$ cat src/rtl/rate_enable_pkg.sv
// Shared types and default widths for the rate enable generator.
//   mode_e      : pulse placement within a period (SPREAD / BURST)
//   ch_state_e  : per-channel run state
//   ch_cfg_t    : channel configuration payload {num, den, mode, en}
package rate_enable_pkg;

  localparam int unsigned DEF_NUM_CH  = 2;
  localparam int unsigned DEF_RATIO_W = 8;
  // Storage width of the config payload; RATIO_W must not exceed it.
  localparam int unsigned RATIO_MAX_W = 16;

  typedef enum logic {
    MODE_SPREAD = 1'b0,
    MODE_BURST  = 1'b1
  } mode_e;

  typedef enum logic {
    ST_IDLE = 1'b0,
    ST_RUN  = 1'b1
  } ch_state_e;

  typedef struct packed {
    logic [RATIO_MAX_W-1:0] num;
    logic [RATIO_MAX_W-1:0] den;
    mode_e                  mode;
    logic                   en;
  } ch_cfg_t;

  // Channel index width, never below one bit.
  function automatic int unsigned ch_idx_w(input int unsigned n);
    return (n > 1) ? $clog2(n) : 1;
  endfunction

endpackage

$ cat src/rtl/rate_enable_gen_if.sv
// Configuration bus of the rate enable generator.
//   master : drives cfg_valid/cfg_ch/cfg_num/cfg_den/cfg_mode/cfg_en, sees cfg_ready/cfg_err
//   slave  : the generator; cfg_ready is combinational, cfg_err a one-cycle pulse
interface rate_enable_gen_if
  import rate_enable_pkg::*;
#(
  parameter int unsigned NUM_CH  = DEF_NUM_CH,
  parameter int unsigned RATIO_W = DEF_RATIO_W
);

  localparam int unsigned CH_W = ch_idx_w(NUM_CH);

  logic               cfg_valid;
  logic               cfg_ready;
  logic [CH_W-1:0]    cfg_ch;
  logic [RATIO_W-1:0] cfg_num;
  logic [RATIO_W-1:0] cfg_den;
  mode_e              cfg_mode;
  logic               cfg_en;
  logic               cfg_err;

  modport master (
    output cfg_valid, cfg_ch, cfg_num, cfg_den, cfg_mode, cfg_en,
    input  cfg_ready, cfg_err
  );

  modport slave (
    input  cfg_valid, cfg_ch, cfg_num, cfg_den, cfg_mode, cfg_en,
    output cfg_ready, cfg_err
  );

endinterface

$ cat src/rtl/rate_enable_ch.sv
// One enable channel: shadow/pending config, IDLE/RUN state, period phase
// and SPREAD accumulator; emits registered clk_enable and period_start.
//   clk, rst      : clock, synchronous active-high reset
//   trigger       : global advance
//   load/load_cfg : accepted valid request for this channel
//   pending       : shadow holds a config not yet applied
//   clk_enable    : pulse decision of the previous active cycle
//   period_start  : previous active cycle was phase 0
module rate_enable_ch
  import rate_enable_pkg::*;
(
  input  logic    clk,
  input  logic    rst,
  input  logic    trigger,
  input  logic    load,
  input  ch_cfg_t load_cfg,
  output logic    pending,
  output logic    clk_enable,
  output logic    period_start
);

  ch_state_e              state;
  ch_cfg_t                cur;
  ch_cfg_t                shadow;
  logic [RATIO_MAX_W-1:0] phase;
  logic [RATIO_MAX_W-1:0] acc;

  logic                   active;
  logic                   boundary;
  logic                   pulse;
  logic [RATIO_MAX_W:0]   sum;

  // Pulse decision for the current cycle; sum carries one extra bit so acc+num never wraps.
  always_comb begin
    active   = trigger && (state == ST_RUN);
    boundary = active && (phase == (cur.den - RATIO_MAX_W'(1)));
    sum      = {1'b0, acc} + {1'b0, cur.num};
    if (cur.mode == MODE_BURST) pulse = (phase < cur.num);
    else                        pulse = (sum >= {1'b0, cur.den});
  end

  // Channel state, config handover and outputs.
  always_ff @(posedge clk) begin
    if (rst) begin
      state        <= ST_IDLE;
      cur          <= '0;
      shadow       <= '0;
      pending      <= 1'b0;
      phase        <= '0;
      acc          <= '0;
      clk_enable   <= 1'b0;
      period_start <= 1'b0;
    end else begin
      clk_enable   <= active && pulse;
      period_start <= active && (phase == '0);

      if (load) begin
        shadow  <= load_cfg;
        pending <= 1'b1;
      end

      if (active) begin
        phase <= boundary ? '0 : phase + RATIO_MAX_W'(1);
        if (cur.mode == MODE_SPREAD)
          acc <= pulse ? RATIO_MAX_W'(sum - {1'b0, cur.den}) : RATIO_MAX_W'(sum);
      end

      // Load only happens while pending is clear, so it never races the handover.
      if (pending && ((state == ST_IDLE) || boundary)) begin
        cur     <= shadow;
        pending <= 1'b0;
        phase   <= '0;
        acc     <= '0;
        state   <= shadow.en ? ST_RUN : ST_IDLE;
      end else if (boundary && !cur.en) begin
        state <= ST_IDLE;
      end
    end
  end

endmodule

$ cat src/rtl/rate_enable_gen.sv
// Multi-channel fractional clock-enable generator (num pulses per den triggers).
//   clk, rst     : clock, synchronous active-high reset
//   trigger      : global advance
//   cfg          : configuration bus (slave side)
//   clk_enable   : per-channel enable pulses
//   period_start : per-channel first-active-cycle-of-period pulses
module rate_enable_gen
  import rate_enable_pkg::*;
#(
  parameter int unsigned NUM_CH  = DEF_NUM_CH,
  parameter int unsigned RATIO_W = DEF_RATIO_W
) (
  input  logic                clk,
  input  logic                rst,
  input  logic                trigger,
  rate_enable_gen_if.slave    cfg,
  output logic [NUM_CH-1:0]   clk_enable,
  output logic [NUM_CH-1:0]   period_start
);

  logic [NUM_CH-1:0] sel;
  logic [NUM_CH-1:0] pending;
  logic [NUM_CH-1:0] load;
  logic              ready_c;
  logic              hs;
  logic              bad;
  ch_cfg_t           req_cfg;

  // An out-of-range channel selects nothing, so it is always ready and flagged bad.
  always_comb begin
    ready_c = ~|(sel & pending);
    hs      = cfg.cfg_valid && ready_c;
    bad     = (cfg.cfg_den == '0) || (cfg.cfg_num > cfg.cfg_den) || !(|sel);
    req_cfg = '{num:  RATIO_MAX_W'(cfg.cfg_num),
                den:  RATIO_MAX_W'(cfg.cfg_den),
                mode: cfg.cfg_mode,
                en:   cfg.cfg_en};
  end

  assign cfg.cfg_ready = ready_c;

  // Invalid requests are consumed and reported one cycle later.
  always_ff @(posedge clk) begin
    if (rst) cfg.cfg_err <= 1'b0;
    else     cfg.cfg_err <= hs && bad;
  end

  for (genvar g = 0; g < int'(NUM_CH); g++) begin : g_ch
    assign sel[g]  = (32'(cfg.cfg_ch) == 32'(g));
    assign load[g] = hs && !bad && sel[g];

    rate_enable_ch u_ch (
      .clk          (clk),
      .rst          (rst),
      .trigger      (trigger),
      .load         (load[g]),
      .load_cfg     (req_cfg),
      .pending      (pending[g]),
      .clk_enable   (clk_enable[g]),
      .period_start (period_start[g])
    );
  end

endmodule

$ cat src/flat_wrapper.sv
// flat-port wrapper written by rule: the top's interface ports become plain ports
module rate_enable_gen_flat import rate_enable_pkg::*;
#(
  parameter int unsigned NUM_CH  = DEF_NUM_CH,
  parameter int unsigned RATIO_W = DEF_RATIO_W
)
  (clk, rst, trigger, clk_enable, period_start, cfg_cfg_valid, cfg_cfg_ch, cfg_cfg_num, cfg_cfg_den, cfg_cfg_mode, cfg_cfg_en, cfg_cfg_ready, cfg_cfg_err);
  rate_enable_gen_if #(.NUM_CH(NUM_CH), .RATIO_W(RATIO_W)) cfg_i ();
  input  logic clk;
  input  logic rst;
  input  logic trigger;
  output logic [NUM_CH-1:0] clk_enable;
  output logic [NUM_CH-1:0] period_start;
  input wire logic [$bits(cfg_i.cfg_valid)-1:0] cfg_cfg_valid;
  input wire logic [$bits(cfg_i.cfg_ch)-1:0] cfg_cfg_ch;
  input wire logic [$bits(cfg_i.cfg_num)-1:0] cfg_cfg_num;
  input wire logic [$bits(cfg_i.cfg_den)-1:0] cfg_cfg_den;
  input wire logic [$bits(cfg_i.cfg_mode)-1:0] cfg_cfg_mode;
  input wire logic [$bits(cfg_i.cfg_en)-1:0] cfg_cfg_en;
  output wire logic [$bits(cfg_i.cfg_ready)-1:0] cfg_cfg_ready;
  output wire logic [$bits(cfg_i.cfg_err)-1:0] cfg_cfg_err;
  assign cfg_i.cfg_valid = cfg_cfg_valid;
  assign cfg_i.cfg_ch = cfg_cfg_ch;
  assign cfg_i.cfg_num = cfg_cfg_num;
  assign cfg_i.cfg_den = cfg_cfg_den;
  assign cfg_i.cfg_mode = cfg_cfg_mode;
  assign cfg_i.cfg_en = cfg_cfg_en;
  assign cfg_cfg_ready = cfg_i.cfg_ready;
  assign cfg_cfg_err = cfg_i.cfg_err;
  rate_enable_gen #(.NUM_CH(NUM_CH), .RATIO_W(RATIO_W)) u_core (.clk(clk), .rst(rst), .trigger(trigger), .cfg(cfg_i), .clk_enable(clk_enable), .period_start(period_start));
endmodule
$ cat config.mk
export PLATFORM = asap7
export DESIGN_NAME = rate_enable_gen_flat
export DESIGN_NICKNAME = d
export VERILOG_FILES = /design/src/rtl/rate_enable_pkg.sv /design/src/rtl/rate_enable_gen_if.sv /design/src/rtl/rate_enable_ch.sv /design/src/rtl/rate_enable_gen.sv /design/src/flat_wrapper.sv
export SDC_FILE = /design/constraint.sdc
export NUM_CORES = 1
export LEC_CHECK = 0
export BUFFER_PORTS_ARGS = -buffer_cell BUFx2_ASAP7_75t_R
export CORE_MARGIN = 0.75
export CORE_UTILIZATION = 61
export CORNER = WC
export DETAILED_ROUTE_END_ITERATION = 16
export PLACE_DENSITY_LB_ADDON = 0.05
export SLEW_MARGIN = 40
export SYNTH_ARGS = -nofsm -noshare
export SYNTH_HDL_FRONTEND = slang
export SYNTH_SLANG_ARGS = --single-unit
$ cat constraint.sdc
# times in ps, capacitances in fF
create_clock -name clk -period 2590 [get_ports clk]
set_input_delay 647.5 -clock clk [delete_from_list [all_inputs] [get_ports clk]]
set_output_delay 647.5 -clock clk [all_outputs]
set_load 10 [all_outputs]
; ---- Word level (Yosys, flattened, before mapping)
; Cells that the tools add are included.
[word_totals]
reg_bits = 145
input_bits = 23
out_inout_bits = 6
elab_cells = 96
[op_classes]
n_addsub = 8
magnitude_cmp = 5
eq_ne = 2
n_mux = 12
bitwise = 6
reduce_logical = 34
[op_table]
columns = operator, n
row1 = 2-to-1 mux 16 bit, 4
row2 = adder 16 x 8 -> 17 bit, 2
row3 = greater-or-equal comparator 17 x 8 -> 1 bit, 2
row4 = adder 16 x 1 -> 16 bit (second input constant), 2
row5 = equality test 16 bit, 2
row6 = logical NOT 16 bit, 2
row7 = < comparator 16 x 8 -> 1 bit, 2
row8 = subtractor 16 x 8 -> 16 bit, 2
row9 = subtractor 8 x 1 -> 9 bit (second input constant), 2
row10 = logical AND 1 bit, 17
row11 = > comparator 8 bit, 1
row12 = logical NOT 8 bit, 1
row13 = 2-to-1 mux 1 bit, 8
row14 = OR reduction 2 bit, 3
row15 = inverter 1 bit, 5
row16 = logical NOT 1 bit, 4
row17 = AND reduction 2 bit, 2
row18 = nonzero test 2 bit, 2
row19 = logical OR 1 bit, 3
row20 = AND 2 bit, 1

; ---- Logic depth before layout (Yosys ltp)
; Gate-level depths: netlist (run 1).
[logic_depth]
depth_word = 7
mapped_depth = 18
mapped_depth_nobuf = 16

; ---- By module
; Synthesis (run 1) repeated with hierarchy kept, for this count alone.
[hier_totals]
hier_cells = 1831
area_unflattened_um2 = 225.596
[by_module_without_submodules]
columns = mod, instances, cells_per_inst, area_each_um2, seq_area_each_um2
row1 = rate_enable_ch, 2, 893, 110.429, 30.326
row2 = rate_enable_gen, 1, 45, 4.738, 0.292

; ---- Worst setup path before layout (run 1)
; Ideal clock, no wire load.
[synth_timing]
path_type = in2out
start = input cfg_cfg_ch
end = output cfg_cfg_ready
t_arrival_ps = 760.5
t_required_ps = 1942.5
path_slack_ps = 1182.0
path_stages = 3
path_buffers = 1
cell_sequence = AND2x2 AO21x1 BUFx2
[synth_between]
elab_chain_cells = 4
[synth_lines]
columns = item, line_no
row1 = start: declaration, flat_wrapper.sv:15  ; input wire logic [$bits(cfg_i.cfg_ch)-1:0] cfg_cfg_ch;
row2 = inverter 1 bit, rate_enable_gen.sv:49  ; assign sel[g] = (32'(cfg.cfg_ch) == 32'(g));
row3 = AND 2 bit (*), rate_enable_gen.sv:31  ; ready_c = ~|(sel & pending);
row4 = OR reduction 2 bit (*), rate_enable_gen.sv:31
row5 = logical NOT 1 bit (*), rate_enable_gen.sv:31
row6 = end: declaration, flat_wrapper.sv:20  ; output wire logic [$bits(cfg_i.cfg_ready)-1:0] cfg_cfg_ready;
; Mark *: on every way between the ends. The rest lies on a longest branch, timed or not.

; ---- Worst setup path after layout (run 1)
; Ends and elaborated chain as after synthesis.

==> flow_metrics.py, run 1 <==
metrics = {
    "grt": {
        "grt_pass1_wl_um": 4550,
        "grt_overflow": 0,
        "grt_pass1_vias": 9228,
        "grt_max_degree": 53,
        "track_usage_pct": 11.3,
    },
    "placed_design": {
        "place_ws_ps": 1134,
        "port_buffers": 28,
        "gp_congestion": 0.585,
        "dpl.hpwl_um": 2110,
        "placed_area_um2": 153,
    },
    "finish": {
        "num_antenna_cells": 0,
        "fin_nets": 1215,
        "fin_area_um2": 160,
        "area_growth_pct": 0.940,
        "drive_above_1_share_pct": 37.0,
        "final_core_util_pct": 62.3,
    },
    "clocking": {
        "ctsHoldBuffers": 0,
        "post-cts-setup-buffers": 0,
        "cts_resized": 0,
        "cts.clk_slew.worst_paths_ps": 26,
        "clk_latency_ps": 130,
        "cts_buffer_depth": 2,
        "cts_max_level": 4,
        "numCtsBuffers": 17,
        "clock_sinks": 145,
        "cts_root_buf": "BUFx4",
        "cts_tree": "built",
    },
    "pwr": {
        "pwr_density_cell_nw_per_um2": 978,
        "ir_worst_vdd_mv": 0.482,
        "power.switching_mw": 0.0468,
        "p_leak_nw": 2140,
        "pwr-share-clk_pct": 34.9,
        "comb_power_share_pct": 27.5,
        "power_frac_seq_pct": 37.6,
        "intPower_mw": 0.107,
        "switching_share_pct": 29.9,
    },
    "yosys": {
        "synth_top_area_share_pct": 26.7,
        "yosys.area.top_type": "DFFHQNx1",
        "synth_cell_type_count": 44,
        "synth_comb_area_leader": "simple AND/OR/NAND/NOR gates",
        "avgSynthCellArea_um2": 0.123,
        "synthTopCellsByArea": "DFFHQNx1 27%, OA211x2 8.0%, NAND2x1 7.8%, BUFx2 7.0%, XNOR2x2 6.8%",
        "yosysWarnings": 1,
        "ys_seq_elements": 145,
        "synth_compound_gate_area_share_pct": 24.0,
        "synthCells": 1285,
        "synthAdderAreaFrac_pct": 2.28,
        "netlist_area_um2": 158,
        "synth_xor_xnor_area_share_pct": 10.9,
        "synthSimpleGateAreaFrac_pct": 24.6,
        "synth_nets": 1316,
        "synthMostInstantiatedCell": "BUFx2",
        "synthArstFlopShare_pct": 0,
        "synthTopCellsByCount": "152 x BUFx2, 145 x DFFHQNx1, 141 x NAND2x1",
        "yosysSeqAreaShare_pct": 26.7,
        "ys.flop_type": "DFFHQNx1",
    },
    "die": {
        "die_h_um": 17.6,
        "initial_core_util_pct": 61.7,
        "num_io_pins": 29,
        "die_area_um2": 310,
        "die_w_um": 17.6,
        "core_um2": 256,
        "placementRows": 59,
    },
    "sta": {
        "maxSlewViolCount": 0,
        "tightest_slew_ps": 183,
        "finalHoldViolCount": 0,
        "rsz0062_at_grt": "no",
        "min_period_ps": 1458,
        "fin_ws_ps": 1132,
        "hold_slack_ps": 90.8,
        "max_freq_mhz": 686,
        "post-route-period-util_pct": 56.3,
        "setup_viol": 0,
        "slew_headroom_pct": 42.9,
        "setup_tns_ps": 0,
        "finClkSkew_ps": 13.3,
    },
    "critical_path": {
        "crit_chain": "BUFx2, AND2x2, AO21x1, BUFx2",
        "worstSetupEndpointType": "output pin",
        "cp.arrival_ps": 811,
        "cp_slowest_stage_delay_ps": 60,
        "crit_path_top_delay_cell": "BUFx2",
        "worstPathRequired_ps": 1943,
        "worst-setup-path-type": "input port to output pin",
        "critPathLaunchType": "input port",
        "crit_top_cell": "BUFx2",
        "crit_family": "buffers and inverters",
        "cp_num_buf_inv": 2,
        "cp_max_fo": 3,
    },
    "routing": {
        "drc": 0,
        "drt_iter0_drc": 248,
        "drt_first_pass_iters": 4,
        "vias": 10500,
        "routed_wl_um": 2850,
        "ant_nets": 0,
        "via_per_inst": 7.95,
        "wire_per_inst_um": 2.17,
    },
    "outcome": {
        "status": "completed",
    },
    "job": {
        "cap_viol_max_count": 0,
    },
    "min_path": {
        "min_path_type": "flop to flop",
    },
}
-- metrics by stage --
step | std cells | total power [mW]
after CTS | 1310 | 0.157
final | 1314 | 0.156
after global routing | 1314 | 0.161
after global placement | 1264 | 0.103
after floorplan | 1285 | 0.101
after detailed placement | 1279 | 0.103
-- worst paths after layout --
check	endpoint	startpoint	depth (start not counted)	slack [ps]
max	cfg_cfg_ready	cfg_cfg_ch	4	1132
min	u_core.g_ch[0].u_ch.pending$_SDFFE_PP0P_	u_core.g_ch[0].u_ch.pending$_SDFFE_PP0P_	1	91
max reg2reg	u_core.g_ch[0].u_ch.acc[12]$_SDFFE_PP0P_	u_core.g_ch[0].u_ch.cur[19]$_SDFFE_PP0P_	16	1527
min reg2reg	u_core.g_ch[0].u_ch.pending$_SDFFE_PP0P_	u_core.g_ch[0].u_ch.pending$_SDFFE_PP0P_	1	91
-- kinds of logic (layout without fill, tap and decap cells) --
kind of cell	count (synthesis)	in the layout
AO/OA/AOI/OAI	299	299
XOR/XNOR	107	107
adder cells (fa/ha/maj)	23	23
buffers and inverters	291	202
flip-flops	145	145
AND/OR/NAND/NOR	420	420
-- power by group through the flow --
stage / Clock [mW] / Sequential [mW] / Combinational, mW
floorplan: 0 / 0.0586 / 0.0428
global placement: 0 / 0.0606 / 0.0420
detailed placement: 0 / 0.0606 / 0.0426
CTS: 0.0553 / 0.0588 / 0.0427
global route: 0.0571 / 0.0588 / 0.0449
finish: 0.0545 / 0.0587 / 0.0430
-- registers in the layout (all words and copies together) (netlist names) --
name and flops:
u_core.g_ch.u_ch.cur 36, u_core.g_ch.u_ch.shadow 36, u_core.g_ch.u_ch.acc 32, u_core.g_ch.u_ch.phase 32, u_core.g_ch.u_ch.clk_enable 2, u_core.g_ch.u_ch.pending 2, u_core.g_ch.u_ch.period_start 2, u_core.g_ch.u_ch.state 2
u_core.cfg.cfg_err 1
-- layout by cell type (no fill, tap or decap), types with 32 or more instances in the layout --
master    count
XNOR2x2      67
INVx1       119
NAND2x1     141
BUFx2        32
DFFHQNx1    145
OR3x1        43
XOR2x2       32
AO21x1       35
OA211x2     109
AND3x1       57
AND2x2       46
-- final cells by class --
cell class	instances	area, um2
inverters	120	5.26
well taps	118	3.44
clock inverters	12	2.17
repair buffers	51	4.58
clock buffers	19	4.24
fillers	1374	96.6
multi-input cells	849	97.7
flip-flops and latches	145	42.3
-- layer usage --
metal  wire length [um]  track usage (%)  vias to the layer above
M2                 1270             29.7                     5856
M4                  184             1.78                       27
M5                   26             1.65                        0
M3                 1360             22.0                      442
M1                    -                -                     4126
M6                    0                0                        0
M7                    0                0                        -
Power figures use the tool's default switching activity.
==> run 2: changes to the inputs <==
==> constraint.sdc (replaced) <==
# times in ps, capacitances in fF
create_clock -name clk -period 1508 [get_ports clk]
set_input_delay 377 -clock clk [delete_from_list [all_inputs] [get_ports clk]]
set_output_delay 377 -clock clk [all_outputs]
set_load 10 [all_outputs]
==> run 2 against run 1 <==
- sequential share of layout area grew 0.056 points
- count of clock-buffer cells in the layout grew 2
- non-clock buffer count shrank 4
- worst hold slack gained 2.6 ps
- combinational power grew 68%
- register-to-register slack lost 1000 ps
- die area is the same
- clock power grew 74%
- critical endpoint is now u_core.g_ch[0].u_ch.acc[12]$_SDFFE_PP0P_
==> flow_metrics.py, run 2 (synthesis gave the netlist of run 1 again) <==
metrics = {
    "die": {
        "die_area_um2": 310,
        "num_io_pins": 29,
        "placementRows": 59,
        "core_um2": 256,
        "die_h_um": 17.6,
        "die_w_um": 17.6,
        "initial_core_util_pct": 61.7,
    },
    "routing": {
        "dr_wl_m3_um": 1380,
        "ant_nets": 0,
        "drt_first_pass_iters": 4,
        "routed_wl_um": 2870,
        "wire_per_inst_um": 2.19,
        "m4WireLength_um": 163,
        "vias": 10400,
        "drt_iter0_drc": 219,
        "drt-m2-wl_um": 1300,
        "drc": 0,
        "via_per_inst": 7.91,
    },
    "sta": {
        "tightest_slew_ps": 181,
        "rsz0062_at_grt": "no",
        "setup_viol": 0,
        "slew_headroom_pct": 43.3,
        "finClkSkew_ps": 13.3,
        "setup_tns_ps": 0,
        "hold_slack_ps": 93.4,
        "max_freq_mhz": 1000,
        "min_period_ps": 996,
        "post-route-period-util_pct": 66.1,
        "finalHoldViolCount": 0,
        "maxSlewViolCount": 0,
        "fin_ws_ps": 512,
    },
    "clocking": {
        "numCtsBuffers": 17,
        "cts.clk_slew.worst_paths_ps": 26,
        "cts_tree": "built",
        "cts_resized": 0,
        "clk_latency_ps": 129,
        "post-cts-setup-buffers": 0,
        "cts_max_level": 4,
        "cts_buffer_depth": 2,
        "cts_root_buf": "BUFx4",
        "ctsHoldBuffers": 0,
        "clock_sinks": 145,
    },
    "critical_path": {
        "cp.arrival_ps": 1097,
        "worst-setup-path-type": "flop to flop",
        "worstSetupEndpointType": "flop",
        "cp_max_fo": 7,
        "r2r-start": "u_core.g_ch[0].u_ch.acc[0]$_SDFFE_PP0P_",
        "critPathLaunchType": "flop",
        "crit_start": "u_core.g_ch[0].u_ch.acc[0]$_SDFFE_PP0P_",
        "worstPathRequired_ps": 1608,
    },
    "grt": {
        "grt_overflow": 0,
        "grt_pass1_wl_um": 4550,
        "track_usage_pct": 11.4,
        "grt_pass1_vias": 9340,
        "grt_max_degree": 54,
    },
    "job": {
        "cap_viol_max_count": 0,
    },
    "placed_design": {
        "gp_congestion": 0.575,
        "port_buffers": 28,
        "dpl.hpwl_um": 2120,
        "place_ws_ps": 487,
        "placed_area_um2": 152,
    },
    "finish": {
        "layout_common_cells": "145 x DFFHQNx1, 141 x NAND2x1, 119 x INVx1, 109 x OA211x2, 67 x XNOR2x2",
        "nFillCells": 1426,
        "reg_top3": "u_core.g_ch.u_ch.cur: 36 flops, u_core.g_ch.u_ch.shadow: 36 flops",
        "num_antenna_cells": 0,
        "drive_above_1_share_pct": 36.9,
        "fin_area_um2": 159,
        "area_growth_pct": 0.728,
        "final_common_cell": "DFFHQNx1",
        "fin_nets": 1211,
        "final_core_util_pct": 62.2,
    },
    "pwr": {
        "comb_power_share_pct": 27.0,
        "p_leak_nw": 2120,
        "power_frac_seq_pct": 37.6,
        "intPower_mw": 0.185,
        "ir_worst_vdd_mv": 0.993,
        "switching_share_pct": 30.0,
        "pwr-share-clk_pct": 35.4,
        "pwr_density_cell_nw_per_um2": 1680,
        "power.switching_mw": 0.0802,
    },
    "outcome": {
        "status": "completed",
    },
    "min_path": {
        "min_path_type": "flop to flop",
        "worstHoldStart": "u_core.g_ch[0].u_ch.pending$_SDFFE_PP0P_",
    },
}
==> run 2: changes by cell type in the layout (fill, tap and decap cells not counted), sizes merged <==
| cell | before | now |
|---|---|---|
| INV | 128 | 126 |
| CKINVDC | 4 | 5 |
| BUF | 70 | 68 |
==> run 2: final cells by class <==
cell class              count  area, um2  area share, %
multi-input cells         849       97.7           61.3
repair buffers             47       3.97           2.49
well taps                 118       3.44           2.16
clock inverters            11       2.26           1.42
flip-flops and latches    145       42.3           26.5
inverters                 120       5.26           3.30
clock buffers              21       4.43           2.78
==> run 2: worst paths after layout <==
check,end,cells after the start,slack (ps)
max,u_core.g_ch[0].u_ch.acc[12]$_SDFFE_PP0P_,17,512
min,u_core.g_ch[0].u_ch.pending$_SDFFE_PP0P_,1,93
max reg2reg,u_core.g_ch[0].u_ch.acc[12]$_SDFFE_PP0P_,17,512
min reg2reg,u_core.g_ch[0].u_ch.pending$_SDFFE_PP0P_,1,93
==> run 2: routing by layer <==
| metal | GRT usage (%) | share of wire (%) |
|---|---|---|
| M4 | 2.12 | 5.7 |
| M5 | 1.82 | 0.94 |
| M6 | 0 | 0 |
| M3 | 22.6 | 48 |
| M2 | 28.7 | 45 |
| M7 | 0 | 0 |
==> run 2: power by group through the flow <==
stage          clock network, mW  logic [mW]  registers, mW
4_1_cts                   0.0958      0.0718          0.101
2_1_floorplan                  0      0.0721          0.100
5_1_grt                   0.0987      0.0757          0.101
3_3_place_gp                   0      0.0708          0.104
6_report                  0.0947      0.0723          0.101
3_5_place_dp                   0      0.0716          0.104
==> run 2: through the flow <==
stage / std cells / power, mW
finish: 1311 / 0.268
global placement: 1265 / 0.175
global route: 1311 / 0.275
CTS: 1305 / 0.268
detailed placement: 1273 / 0.175
floorplan: 1285 / 0.173
==> run 2: worst max-delay path, cell delays in order, from the launching register on <==
cell and delay [ps]:
DFFHQNx1 108, NOR2x1 40, FAx1 116, BUFx2 48, FAx1 34, INVx1 27, FAx1 65, INVx1 39
OR5x1 71, NAND3x1 26, OA31x2 47, AND4x1 51, AO221x1 53, OA31x2 55, OR2x2 52, AND4x1 59
XNOR2x1 34, OA211x2 41
